===== src/rtl/strip_frame_sequencer.sv =====
// strip_frame_sequencer: paced per-pixel RGB generator with latch/frame-timer handshake for an LED strip.
// Define SEQ_BRIGHTNESS_EN to add a per-frame brightness scaler on every colour channel.
module strip_frame_sequencer #(
    parameter int NUM_PIXELS   = 64,
    parameter int CW           = 8,
    parameter int FRAME_CYCLES = 166667,
    parameter int STEP         = 4
) (
    input  logic                          clk,
    input  logic                          reset,
    input  logic [3:0]                    anim_sel,
    input  logic [CW-1:0]                 base_r,
    input  logic [CW-1:0]                 base_g,
    input  logic [CW-1:0]                 base_b,
`ifdef SEQ_BRIGHTNESS_EN
    input  logic [CW-1:0]                 brightness,
`endif
    input  logic                          done,
    output logic [CW-1:0]                 r,
    output logic [CW-1:0]                 g,
    output logic [CW-1:0]                 b,
    output logic                          latch,
    output logic [$clog2(NUM_PIXELS)-1:0] pixel_idx,
    output logic                          frame_start,
    output logic                          overrun
);
    localparam int PW = $clog2(NUM_PIXELS);
    localparam int TW = $clog2(FRAME_CYCLES + 1);

    typedef enum logic {LATCH, SHIFT} state_t;

    state_t        state_q, state_d;
    logic [TW-1:0] timer_q, timer_d;
    logic          pending_q, pending_d, latch_ok_q, latch_ok_d, first_q, first_d;
    logic          fs_q, fs_d, ovr_q, ovr_d;
    logic [CW-1:0] off_q, off_d, r_q, r_d, g_q, g_d, b_q, b_d;
    logic [3:0]    mode_q, mode_d;
    logic [PW-1:0] pix_q, pix_d;
    logic          tick, start, adv, load, lit, ramp_r, ramp_g, ramp_b, solid;
    logic [CW-1:0] v, cr, cg, cb;
`ifdef SEQ_BRIGHTNESS_EN
    logic [CW-1:0] br_q, br_d;

    function automatic logic [CW-1:0] scale(input logic [CW-1:0] c, input logic [CW-1:0] k);
        logic [2*CW-1:0] p;
        p = {{CW{1'b0}}, c} * {{CW{1'b0}}, k};
        return CW'(p >> CW);
    endfunction
`endif

    always_comb begin
        tick       = timer_q == TW'(FRAME_CYCLES - 1);
        timer_d    = tick ? '0 : timer_q + TW'(1);
        start      = state_q == LATCH && (latch_ok_q || done) && (pending_q || tick);
        adv        = state_q == SHIFT && done && pix_q != PW'(NUM_PIXELS - 1);
        load       = start || adv;
        state_d    = start ? SHIFT : (state_q == SHIFT && done && !adv) ? LATCH : state_q;
        pending_d  = !start && (pending_q || tick);
        latch_ok_d = !start && (latch_ok_q || (state_q == LATCH && done));
        first_d    = first_q && !start;
        // The first frame after reset keeps offset 0; later frames scroll by STEP.
        off_d      = (start && !first_q) ? off_q + CW'(STEP) : off_q;
        mode_d     = start ? anim_sel : mode_q;
        pix_d      = start ? '0 : adv ? pix_q + PW'(1) : pix_q;
        fs_d       = start;
        ovr_d      = ovr_q || (state_q == SHIFT && tick);
        // Colour is computed from next-state values so it lands with the pixel index.
        v      = CW'(32'(pix_d) * 32'(STEP) + ((mode_d == 4'd6) ? 32'(off_d) : 32'd0));
        lit    = (mode_d == 4'd5) && ((32'(off_d) / 32'(STEP)) % 32'(NUM_PIXELS) == 32'(pix_d));
        ramp_r = mode_d inside {4'd0, 4'd1, 4'd6};
        ramp_g = mode_d inside {4'd0, 4'd2, 4'd6} || mode_d >= 4'd7;
        ramp_b = mode_d inside {4'd0, 4'd3, 4'd6};
        solid  = mode_d == 4'd4 || lit;
        cr     = ramp_r ? v : solid ? base_r : '0;
        cg     = ramp_g ? v : solid ? base_g : '0;
        cb     = ramp_b ? v : solid ? base_b : '0;
`ifdef SEQ_BRIGHTNESS_EN
        br_d   = start ? brightness : br_q;
        r_d    = load ? scale(cr, br_d) : r_q;
        g_d    = load ? scale(cg, br_d) : g_q;
        b_d    = load ? scale(cb, br_d) : b_q;
`else
        r_d    = load ? cr : r_q;
        g_d    = load ? cg : g_q;
        b_d    = load ? cb : b_q;
`endif
    end

    always_ff @(posedge clk) begin
        if (!reset) begin
            state_q    <= LATCH;
            timer_q    <= '0;
            pending_q  <= 1'b1;
            latch_ok_q <= 1'b0;
            first_q    <= 1'b1;
            fs_q       <= 1'b0;
            ovr_q      <= 1'b0;
            off_q      <= '0;
            mode_q     <= '0;
            pix_q      <= '0;
            r_q        <= '0;
            g_q        <= '0;
            b_q        <= '0;
`ifdef SEQ_BRIGHTNESS_EN
            br_q       <= '0;
`endif
        end else begin
            state_q    <= state_d;
            timer_q    <= timer_d;
            pending_q  <= pending_d;
            latch_ok_q <= latch_ok_d;
            first_q    <= first_d;
            fs_q       <= fs_d;
            ovr_q      <= ovr_d;
            off_q      <= off_d;
            mode_q     <= mode_d;
            pix_q      <= pix_d;
            r_q        <= r_d;
            g_q        <= g_d;
            b_q        <= b_d;
`ifdef SEQ_BRIGHTNESS_EN
            br_q       <= br_d;
`endif
        end
    end

    assign r           = r_q;
    assign g           = g_q;
    assign b           = b_q;
    assign latch       = state_q == LATCH;
    assign pixel_idx   = pix_q;
    assign frame_start = fs_q;
    assign overrun     = ovr_q;
endmodule


===== config.mk =====
export PLATFORM = asap7
export DESIGN_NAME = strip_frame_sequencer
export DESIGN_NICKNAME = d
export VERILOG_FILES = /design/src/rtl/strip_frame_sequencer.sv
export SDC_FILE = /design/constraint.sdc
export NUM_CORES = 1
export LEC_CHECK = 0
export ABC_CLOCK_PERIOD_IN_PS = 1140
export BUFFER_PORTS_ARGS = -buffer_cell BUFx2_ASAP7_75t_R
export CAP_MARGIN = 20
export CORE_MARGIN = 1
export CORE_UTILIZATION = 35
export CORNER = TC
export DETAILED_ROUTE_END_ITERATION = 12
export GPL_TIMING_DRIVEN = 1
export HOLD_SLACK_MARGIN = 5.0
export PLACE_DENSITY = 0.67
export SYNTH_ARGS = -nofsm -noshare
export SYNTH_HDL_FRONTEND = slang
export SYNTH_SLANG_ARGS = --single-unit

===== constraint.sdc =====
# times in ps, capacitances in fF
create_clock -name clk -period 1140 [get_ports clk]
set_clock_uncertainty 15 [all_clocks]
set_input_delay 228 -clock clk [delete_from_list [all_inputs] [get_ports clk]]
set_output_delay 228 -clock clk [all_outputs]
set_load 1 [all_outputs]

==> results_dict.tcl, run 1 <==
set metrics [dict create \
    clk_root_buffer_cell "BUFx4_ASAP7_75t_R" \
    sequential_fraction_of_design_power_pct 47.0 \
    globalRoute.totalOverflow 0 \
    ys_flop_type "DFFHQNx1_ASAP7_75t_R" \
    routedWlPerCell_microns 1.824 \
    worstMarginPinSlew_ps 163.7 \
    synth.cell_area_sq_um 53.14 \
    path_class "input pin to flip-flop" \
    fmax_ghz 1.656 \
    critical_path_arrival_ps 637 \
    route.detailed.vias_per_inst 6.599 \
    result_of_the_run "complete, no violations" \
    netlist-cell-type-count 42 \
    cts-hold-fix-buffers 0 \
    clkSlewWorstSetupHoldPaths_ps 21 \
    power-per-cell-area_nw_per_um2 2662 \
    kind_of_cell_adding_the_most_delay_to_the_critical_path "compound AO/OA/AOI/OAI gates" \
    drt-m2-wl_microns 482 \
    intPower_uw 113.2 \
    power.static_leakage_uw 0.05607 \
    insertion_delay_ps 63 \
    syn_nets 456 \
    final_critical_path_time_including_i_o_delays_and_setup_ps 603.8 \
    pre_cts_ws_ps 472.2 \
    numPlacedInstances 559 \
    yosysSeqAreaShare_pct 35.12 \
    cts.htree.levels 3 \
    insertedDiodeCount 0 \
    postSynthAreaPerCell_sq_um 0.1253 \
    m3_length_microns 443 \
    final-instance-count-excl-fill 574 \
    peakVddDrop_uv 659.9 \
    slew_headroom_pct 48.85 \
    timing.critical_path.buf_inv 1 \
    cts-resized-gates 0 \
    drc 0 \
    synthTopCellsByCount "64 x DFFHQNx1_ASAP7_75t_R, 64 x INVx1_ASAP7_75t_R, 41 x AND3x1_ASAP7_75t_R, 33 x AND2x2_ASAP7_75t_R, 29 x OA21x2_ASAP7_75t_R" \
    routed-wl-m4_microns 89 \
    core_area_sq_um 148.9 \
    totalNegativeSetupSlack_ps 0 \
    cell_breakdown_of_the_critical_path "BUFx2, OA21x2, AND4x2, AND3x1, XNOR2x2, XNOR2x2, AND5x1, OA21x2, AO221x1, OA211x2" \
    switching_power_uw 46.54 \
    critical_path_launch_point_type "input pin" \
    detailed_place_hpwl_microns 780.1 \
    maximum_number_of_buffers_from_clock_root_to_sink 2 \
    synth_top_cell_by_area "DFFHQNx1_ASAP7_75t_R" \
    clock-sinks 64 \
    drt_first_pass_iters 3 \
    clock_tree_from_tritoncts "done" \
    cell_row_count 45 \
    critPathCaptureType "flip-flop" \
    max_stage_delay_ps 55 \
    die_w_microns 14.32 \
    post_synth_main_area_contributors "DFFHQNx1_ASAP7_75t_R 35%, AND3x1_ASAP7_75t_R 6.7%, OA21x2_ASAP7_75t_R 5.6%, AND2x2_ASAP7_75t_R 5.4%, INVx1_ASAP7_75t_R 5.3%" \
    globalplace.congestion 0.5518 \
    die-height_microns 14.32 \
    area_growth_syn_to_layout_pct 12.98 \
    finalNetCount 512 \
    clock_power_share_pct 29.0 \
    yosysWarningCount 1 \
    start_util_pct 35.68 \
    grt_util_all_layers_pct 6.255 \
    postSynthCellCount 424 \
    vias_in_the_first_global_route 3472 \
    global_route_wire_length_before_repair_mm 1.662 \
    cts_setup_buffers 0 \
    data_required_time_at_the_worst_endpoint_ps 1173 \
    final-hold-violation-count 0 \
    fin_ws_ps 536.2 \
    synth-async-reset-ratio_pct 0 \
    worstReg2RegStart "timer_q[13]" \
    rsz0062_at_grt "false" \
    maximum_number_of_pins_on_one_net_before_global_route_repair 48 \
    dieArea_sq_um 205.1 \
    synth_top_area_share_pct 35.12 \
    hold_start "first_q" \
    gate_power_share_pct 24.0 \
    startpoint "done" \
    final.period_utilization_pct 52.96 \
    drv.max_cap_violation_count 0 \
    holdCritPathClass "flip-flop to flip-flop" \
    final_antenna_net_count 0 \
    drt_iter0_drc 87 \
    switching_share_pct 29.12 \
    dr_total_vias 3788 \
    critical_path.max_fanout 24 \
    numCtsBuffers 9 \
    setup_violations 0 \
    layout.filler_cells 720 \
    drive_gt1_share_pct 40.50 \
    wirelength_routed_mm 1.047 \
    slew_viol_final 0 \
    io_pins 64 \
    critical_path.slowest_cell "AND4x2_ASAP7_75t_R" \
    ys_seq_elements 64 \
    port_buffers 63 \
]
-- path summary, 6_finish.rpt --
path,cells after the start,endpoint,slack [ps]
min reg2reg,1,first_q,49
max,10,g[4],536
min,1,first_q,49
max reg2reg,10,g[4],585
-- power groups by stage --
stage                     sequential (uW)  clock [uW]  combinational (uW)
after floorplan                      77.6           0                32.8
after global placement               77.8           0                38.0
after detailed placement             77.9           0                38.3
after CTS                            75.1        47.2                38.4
after global routing                 75.3        49.2                40.5
final                                75.1        46.4                38.3
-- state kept, by name, summed over array words and instances, names as in the netlist --
name and cells:
pending_q 1, b 8, timer_q 18, first_q 1
latch_ok_q 1, off_q 6, state_q 1, frame_start 1
r 8, overrun 1, g 8, mode_q 4
pixel_idx 6
-- metal layers --
layer | share of wire, % | global-route usage [%]
M7 | 0 | 0
M6 | 0 | 0
M5 | 3.1 | 2.431
M4 | 8.5 | 2.141
M3 | 42 | 10.61
M2 | 46 | 15.62
-- placed cells by master (no fill, tap or decap), drive strengths merged, types with 10 or more instances in the layout --
| cell type | count |
|---|---|
| XNOR2 | 17 |
| DFFHQN | 64 |
| OA21 | 29 |
| NOR2 | 12 |
| AND2 | 35 |
| AO21 | 25 |
| INV | 66 |
| NAND2 | 19 |
| OR3 | 10 |
| BUF | 76 |
| AND3 | 41 |
| OA211 | 16 |
| AO221 | 13 |
-- worst reg2reg max path: cells and delay by family (launching register included) --
kind | cells | stage delay, ps
DFF | 1 | 68
and+or+nand+nor | 5 | 252
xor gates and xnor gates | 1 | 32
AOI/OAI and AO/OA | 4 | 176
-- cells by family (layout without fill, tap and decap cells) --
family	after synthesis	count (layout)	share of synthesized area [%]
flops	64	64	35.12
buf+inv	82	142	8.834
xor+xnor	21	21	6.420
simple gates	147	147	25.84
fa+ha+maj	2	2	0.6310
compound gates	108	108	23.16
-- stage by stage --
| stage | power, uW | area [sq um] | hold slack [ps] | utilization [%] |
|---|---|---|---|---|
| 2_1_floorplan | 110.4 | 53.14 | 44.63 | - |
| 3_3_place_gp | 115.8 | 58.47 | 49.55 | 39.26 |
| 3_5_place_dp | 116.2 | 58.47 | 49.05 | 39.26 |
| 4_1_cts | 160.7 | 60.04 | 49.26 | 40.31 |
| 5_1_grt | 165.0 | 60.04 | 51.11 | 40.31 |
| 6_report | 159.8 | 60.04 | 49.31 | 40.31 |
-- layout make-up --
type                       instances  area, sq um  area share (%)
clock inverter                     2       0.1458          0.2428
clock buffer                      13        1.429           2.380
tap                               90        2.624           4.371
inverter                          64        2.799           4.662
sequential                        64        18.66           31.08
timing repair buffer              63        4.593           7.649
multi-input combinational        278        29.79           49.61
(Power assumes the default switching activity.)
==> run 2, diff against run 1 <==
ABC_AREA = 1   (was unset)
ABC_CLOCK_PERIOD_IN_PS = 610   (was 1140)
clock period = 610 ps   (was 1140 ps; I/O delays follow)
==> results_dict.tcl, run 2 <==
set metrics [dict create \
    maximum_number_of_buffers_from_clock_root_to_sink 2 \
    most_frequent_cells_in_the_layout "78 x INVx1_ASAP7_75t_R, 68 x NAND2x1_ASAP7_75t_R, 65 x BUFx2_ASAP7_75t_R" \
    critical_path_arrival_ps 559 \
    fmax_ghz 1.909 \
    peakVddDrop_uv 1481 \
    rsz0062_at_grt "false" \
    most_common_library_cell_in_the_layout_ignoring_fill_and_taps "INVx1_ASAP7_75t_R" \
    globalRoute.totalOverflow 0 \
    reg2reg_setup_slack_ps 86 \
    worstMarginPinSlew_ps 154.1 \
    postSynthAreaPerCell_sq_um 0.1181 \
    wirelength_routed_mm 1.127 \
    clock_tree_from_tritoncts "done" \
    cts-resized-gates 0 \
    post_synth_main_area_contributors "DFFHQNx1_ASAP7_75t_R 31%, AOI21x1_ASAP7_75t_R 13%, NAND2x1_ASAP7_75t_R 10%, NOR2x1_ASAP7_75t_R 7.6%, INVx1_ASAP7_75t_R 5.7%" \
    switching_share_pct 35.45 \
    synth_top_cell_by_area "DFFHQNx1_ASAP7_75t_R" \
    worstReg2RegStart "timer_q[9]" \
    reg2reg_depth 16 \
    max_flop_register "timer_q" \
    routedWlPerCell_microns 1.690 \
    sequential_fraction_of_design_power_pct 40.7 \
    die_w_microns 15.05 \
    drive_gt1_share_pct 25.22 \
    dr_total_vias 4117 \
    clock_power_share_pct 25.3 \
    switching_power_uw 133.0 \
    slew_headroom_pct 51.86 \
    power-per-cell-area_nw_per_um2 5530 \
    yosysMostFrequentCell "INVx1_ASAP7_75t_R" \
    intPower_uw 242.0 \
    numCtsBuffers 9 \
    finalNetCount 598 \
    place_area_sq_um 66.05 \
    clock-sinks 64 \
    yosysWarningCount 1 \
    die-height_microns 15.05 \
    syn_nets 537 \
    critical_path_launch_point_type "flip-flop" \
    power.static_leakage_uw 0.05813 \
    gate_power_share_pct 34.0 \
    detailed_place_hpwl_microns 868.2 \
    io_pins 64 \
    multi_input_area_sq_um 35.91 \
    dieArea_sq_um 226.6 \
    drt_iter0_drc 59 \
    insertion_delay_ps 63 \
    synth_top_area_share_pct 31.29 \
    p_total_uw 375.1 \
    startpoint "timer_q[9]" \
    ff_latch_area_sq_um 18.66 \
    netlist-cell-type-count 27 \
    clk_root_buffer_cell "BUFx4_ASAP7_75t_R" \
    synth-async-reset-ratio_pct 0 \
    cts-hold-fix-buffers 0 \
    setup_violations 0 \
    finalInstanceArea_sq_um 67.83 \
    largest_register_ffs 18 \
    insertedDiodeCount 0 \
    drt_first_pass_iters 2 \
    critical_path.endpoint "g[6]" \
    critical_path.max_fanout 6 \
    cts_setup_buffers 0 \
    result_of_the_run "complete, no violations" \
    slew_viol_final 0 \
    data_required_time_at_the_worst_endpoint_ps 646 \
    critPathCaptureType "flip-flop" \
    totalNegativeSetupSlack_ps 0 \
    layout.filler_cells 850 \
    port_buffers 63 \
    synthTopCellsByCount "78 x INVx1_ASAP7_75t_R, 68 x NAND2x1_ASAP7_75t_R, 64 x AOI21x1_ASAP7_75t_R, 64 x DFFHQNx1_ASAP7_75t_R, 52 x NOR2x1_ASAP7_75t_R" \
    yosysSeqAreaShare_pct 31.29 \
    grt_util_all_layers_pct 6.294 \
    postSynthCellCount 505 \
    area_growth_syn_to_layout_pct 13.71 \
    global_route_wire_length_before_repair_mm 1.851 \
    globalplace.congestion 0.5244 \
    core_area_sq_um 168.7 \
    cell_row_count 48 \
    drv.max_cap_violation_count 0 \
    synth.cell_area_sq_um 59.65 \
    numPlacedInstances 651 \
    final-instance-count-excl-fill 667 \
    clkSlewWorstSetupHoldPaths_ps 21 \
    maximum_number_of_pins_on_one_net_before_global_route_repair 42 \
    final-hold-violation-count 0 \
    path_class "flip-flop to flip-flop" \
    route.detailed.vias_per_inst 6.172 \
    cts.htree.levels 3 \
    final_critical_path_time_including_i_o_delays_and_setup_ps 524.0 \
    holdCritPathClass "flip-flop to flip-flop" \
    start_util_pct 35.37 \
    drc 0 \
    ys_flop_type "DFFHQNx1_ASAP7_75t_R" \
    final.period_utilization_pct 85.90 \
    ys_seq_elements 64 \
    vias_in_the_first_global_route 4068 \
    crit-reg2reg-capture "g[6]" \
    final_antenna_net_count 0 \
]
==> run 2: cell families (layout without fill, tap and decap cells) <==
kind of cell	count (synthesis)	after routing	synth area share (%)
buffers and inverters	100	166	8.506
AND/OR/NAND/NOR	194	194	31.92
flip-flops	64	64	31.29
AO/OA/AOI/OAI	132	132	24.22
adder cells (fa/ha/maj)	2	2	0.5622
XOR/XNOR	13	13	3.495
==> run 2: power by group through the flow <==
stage | combinational [uW] | sequential (uW) | clock (uW)
after global routing | 136 | 153 | 101
after CTS | 128 | 153 | 96.3
final | 127 | 153 | 95.0
after floorplan | 106 | 157 | 0
after global placement | 127 | 158 | 0
after detailed placement | 128 | 158 | 0
==> run 2: through the flow <==
step | setup slack, ps | hold WS (ps) | util (%)
2_1_floorplan | 94.78 | 44.64 | -
3_3_place_gp | 56.04 | 46.52 | 39.16
3_5_place_dp | 47.97 | 49.15 | 39.16
4_1_cts | 84.53 | 49.16 | 40.21
5_1_grt | 56.01 | 51.87 | 40.21
6_report | 86.04 | 48.35 | 40.21
==> run 2: metal layers <==
metal | routed length, microns | vias to the layer above | track usage [%]
M1 | - | 1718 | -
M2 | 459 | 2205 | 13.99
M3 | 558 | 146 | 12.55
M4 | 76 | 48 | 2.279
M5 | 33 | 0 | 1.793
M6 | 0 | 0 | 0
M7 | 0 | - | 0
==> run 2: final cells by class <==
cell class	count	share of cell area [%]
Clock inverter	1	0.1075
Timing Repair Buffer	66	7.244
Tap cell	96	4.127
Clock buffer	15	2.515
Multi-Input combinational cell	341	52.94
Inverter	84	5.546
Sequential cell	64	27.52
==> run 2: critical path, cell delays in order (launching register included) <==
cell                  delay, ps
DFFHQNx1_ASAP7_75t_R         70
NOR2x1_ASAP7_75t_R           28
NAND3x1_ASAP7_75t_R          31
NOR2x1_ASAP7_75t_R           16
AOI21x1_ASAP7_75t_R          48
NOR2x1_ASAP7_75t_R           46
NAND2x1_ASAP7_75t_R          30
NAND2x1_ASAP7_75t_R          14
NAND2x1_ASAP7_75t_R          22
AND3x1_ASAP7_75t_R           41
FAx1_ASAP7_75t_R             30
INVx1_ASAP7_75t_R            15
AO21x1_ASAP7_75t_R           21
AOI21x1_ASAP7_75t_R          11
XOR2x2_ASAP7_75t_R           41
AOI21x1_ASAP7_75t_R          12
AOI21x1_ASAP7_75t_R          16
==> run 2: worst min path at each step <==
stage | start | end | slack [ps] | depth (start not counted)
CTS | timer_q[9] | timer_q[9] | 49 | 1
detailed placement | timer_q[9] | timer_q[9] | 49 | 1
floorplan | timer_q[13] | timer_q[13] | 45 | 1
global placement | timer_q[13] | timer_q[13] | 47 | 1
finish | timer_q[9] | timer_q[9] | 48 | 1
global route | timer_q[9] | timer_q[9] | 52 | 1
==> run 3, diff against run 2 <==
CORE_UTILIZATION = 40   (was 35)
PLACE_DENSITY = 0.73   (was 0.67)
==> results_dict.tcl, run 3 (same netlist as run 2, synthesis figures left out) <==
set metrics [dict create \
    result_of_the_run "complete, no violations" \
    worst_hold_slack_ps 47.92 \
    cts-resized-gates 0 \
    drt_first_pass_iters 3 \
    reg2reg_setup_slack_ps 86 \
    critPathCaptureType "flip-flop" \
    route.detailed.vias_per_inst 6.193 \
    drt_iter0_drc 48 \
    insertedDiodeCount 0 \
    routedWlPerCell_microns 1.678 \
    numCtsBuffers 9 \
    numPlacedInstances 643 \
    die-height_microns 14.21 \
    slew_viol_final 0 \
    fmax_ghz 1.909 \
    path_common_cell "AOI21x1_ASAP7_75t_R" \
    critical_path_arrival_ps 559 \
    detailed_place_hpwl_microns 866 \
    cts-hold-fix-buffers 0 \
    power-per-cell-area_nw_per_um2 5447 \
    clkSlewWorstSetupHoldPaths_ps 21 \
    most_common_library_cell_in_the_layout_ignoring_fill_and_taps "INVx1_ASAP7_75t_R" \
    finalNetCount 598 \
    die_w_microns 14.21 \
    cts_setup_buffers 0 \
    critical_path.max_fanout 6 \
    path_class "flip-flop to flip-flop" \
    global_route_wire_length_before_repair_mm 1.826 \
    port_buffers 63 \
    data_required_time_at_the_worst_endpoint_ps 645 \
    drive_gt1_share_pct 25.22 \
    max_stage_delay_ps 71 \
    place_area_sq_um 65.81 \
    max_flop_register "timer_q" \
    cts.htree.levels 3 \
    most_frequent_cells_in_the_layout "78 x INVx1_ASAP7_75t_R, 68 x NAND2x1_ASAP7_75t_R, 66 x BUFx2_ASAP7_75t_R" \
    final-instance-count-excl-fill 659 \
    worstMarginPinSlew_ps 152.7 \
    area_growth_syn_to_layout_pct 13.03 \
    final_critical_path_time_including_i_o_delays_and_setup_ps 523.9 \
    reg2reg_depth 16 \
    drc 0 \
    path_depth 16 \
    worstReg2RegStart "timer_q[9]" \
    totalNegativeSetupSlack_ps 0 \
    critical_path.endpoint "b[6]" \
    insertion_delay_ps 63 \
    vias_in_the_first_global_route 4054 \
    core_area_sq_um 144.3 \
    clock_tree_from_tritoncts "done" \
    slew_headroom_pct 52.27 \
    maximum_number_of_pins_on_one_net_before_global_route_repair 42 \
    peakVddDrop_uv 1310 \
    globalRoute.totalOverflow 0 \
    wirelength_routed_mm 1.106 \
    critical_path_launch_point_type "flip-flop" \
    setup_violations 0 \
    cell_breakdown_of_the_critical_path "NOR2x1, NAND3x1, NOR2x1, AOI21x1, NOR2x1, NAND2x1, NAND2x1, NAND2x1, AND3x1, FAx1, INVx1, AO21x1, AOI21x1, XOR2x2, AOI21x1, AOI21x1" \
    startpoint "timer_q[9]" \
    cell_row_count 44 \
    final.period_utilization_pct 85.89 \
    largest_register_ffs 18 \
    power.static_leakage_uw 0.05783 \
    critical_path.slowest_cell "DFFHQNx1_ASAP7_75t_R" \
    grt_util_all_layers_pct 7.112 \
    dr_total_vias 4081 \
    clk_root_buffer_cell "BUFx4_ASAP7_75t_R" \
    timing.critical_path.buf_inv 1 \
    final-hold-violation-count 0 \
    start_util_pct 41.32 \
    globalplace.congestion 0.5502 \
    maximum_number_of_buffers_from_clock_root_to_sink 2 \
    rsz0062_at_grt "false" \
    clock-sinks 64 \
    holdCritPathClass "flip-flop to flip-flop" \
    drv.max_cap_violation_count 0 \
    kind_of_cell_adding_the_most_delay_to_the_critical_path "simple AND/OR/NAND/NOR gates" \
    final_antenna_net_count 0 \
    finalInstanceArea_sq_um 67.42 \
    crit-reg2reg-capture "b[6]" \
    io_pins 64 \
    dieArea_sq_um 202.0 \
]
[run 3: cell types whose count changed in the layout (fill, tap and decap cells not counted), sizes merged]
cell / change
INV: +1
BUF: -1
[run 3: cell type report]
type | count | area (sq um)
fill | 741 | 76.92
multi-input combinational | 341 | 35.91
sequential | 64 | 18.66
timing repair buffer | 66 | 4.913
inverter | 84 | 3.762
tap | 88 | 2.566
clock buffer | 14 | 1.458
clock inverter | 2 | 0.1458
[run 3: where the power goes]
group	internal, uW	switching (uW)	leakage, uW
logic	46.8	80.4	0.0418
registers	145	7.35	0.0142
clock network	42.3	44.9	0.00188
total	234	133	0.0578
[run 3: layer usage]
| metal | routed length (microns) | GRT usage (%) | vias up |
|---|---|---|---|
| M1 | - | - | 1718 |
| M2 | 456 | 16.16 | 2158 |
| M3 | 527 | 13.82 | 166 |
| M4 | 93 | 3.107 | 39 |
| M5 | 29 | 1.506 | 0 |
| M6 | 0 | 0 | 0 |
| M7 | 0 | 0 | - |
[run 3: worst min-delay path by stage]
| stage | slack, ps | from | to | cells after the start |
|---|---|---|---|---|
| after floorplan | 45 | timer_q[13] | timer_q[13] | 1 |
| after global placement | 46 | timer_q[13] | timer_q[13] | 1 |
| after detailed placement | 49 | timer_q[13] | timer_q[13] | 1 |
| after CTS | 49 | timer_q[13] | timer_q[13] | 1 |
| after global routing | 52 | timer_q[13] | timer_q[13] | 1 |
| final | 48 | timer_q[13] | timer_q[13] | 1 |
[run 3: metrics by stage]
stage | setup WS (ps) | total power [uW] | util, %
after detailed placement | 49.70 | 285.7 | 45.60
after global routing | 58.83 | 380.7 | 46.71
final | 86.09 | 367.2 | 46.71
after floorplan | 94.78 | 263.4 | -
after global placement | 58.29 | 284.2 | 45.60
after CTS | 84.64 | 369.5 | 46.71
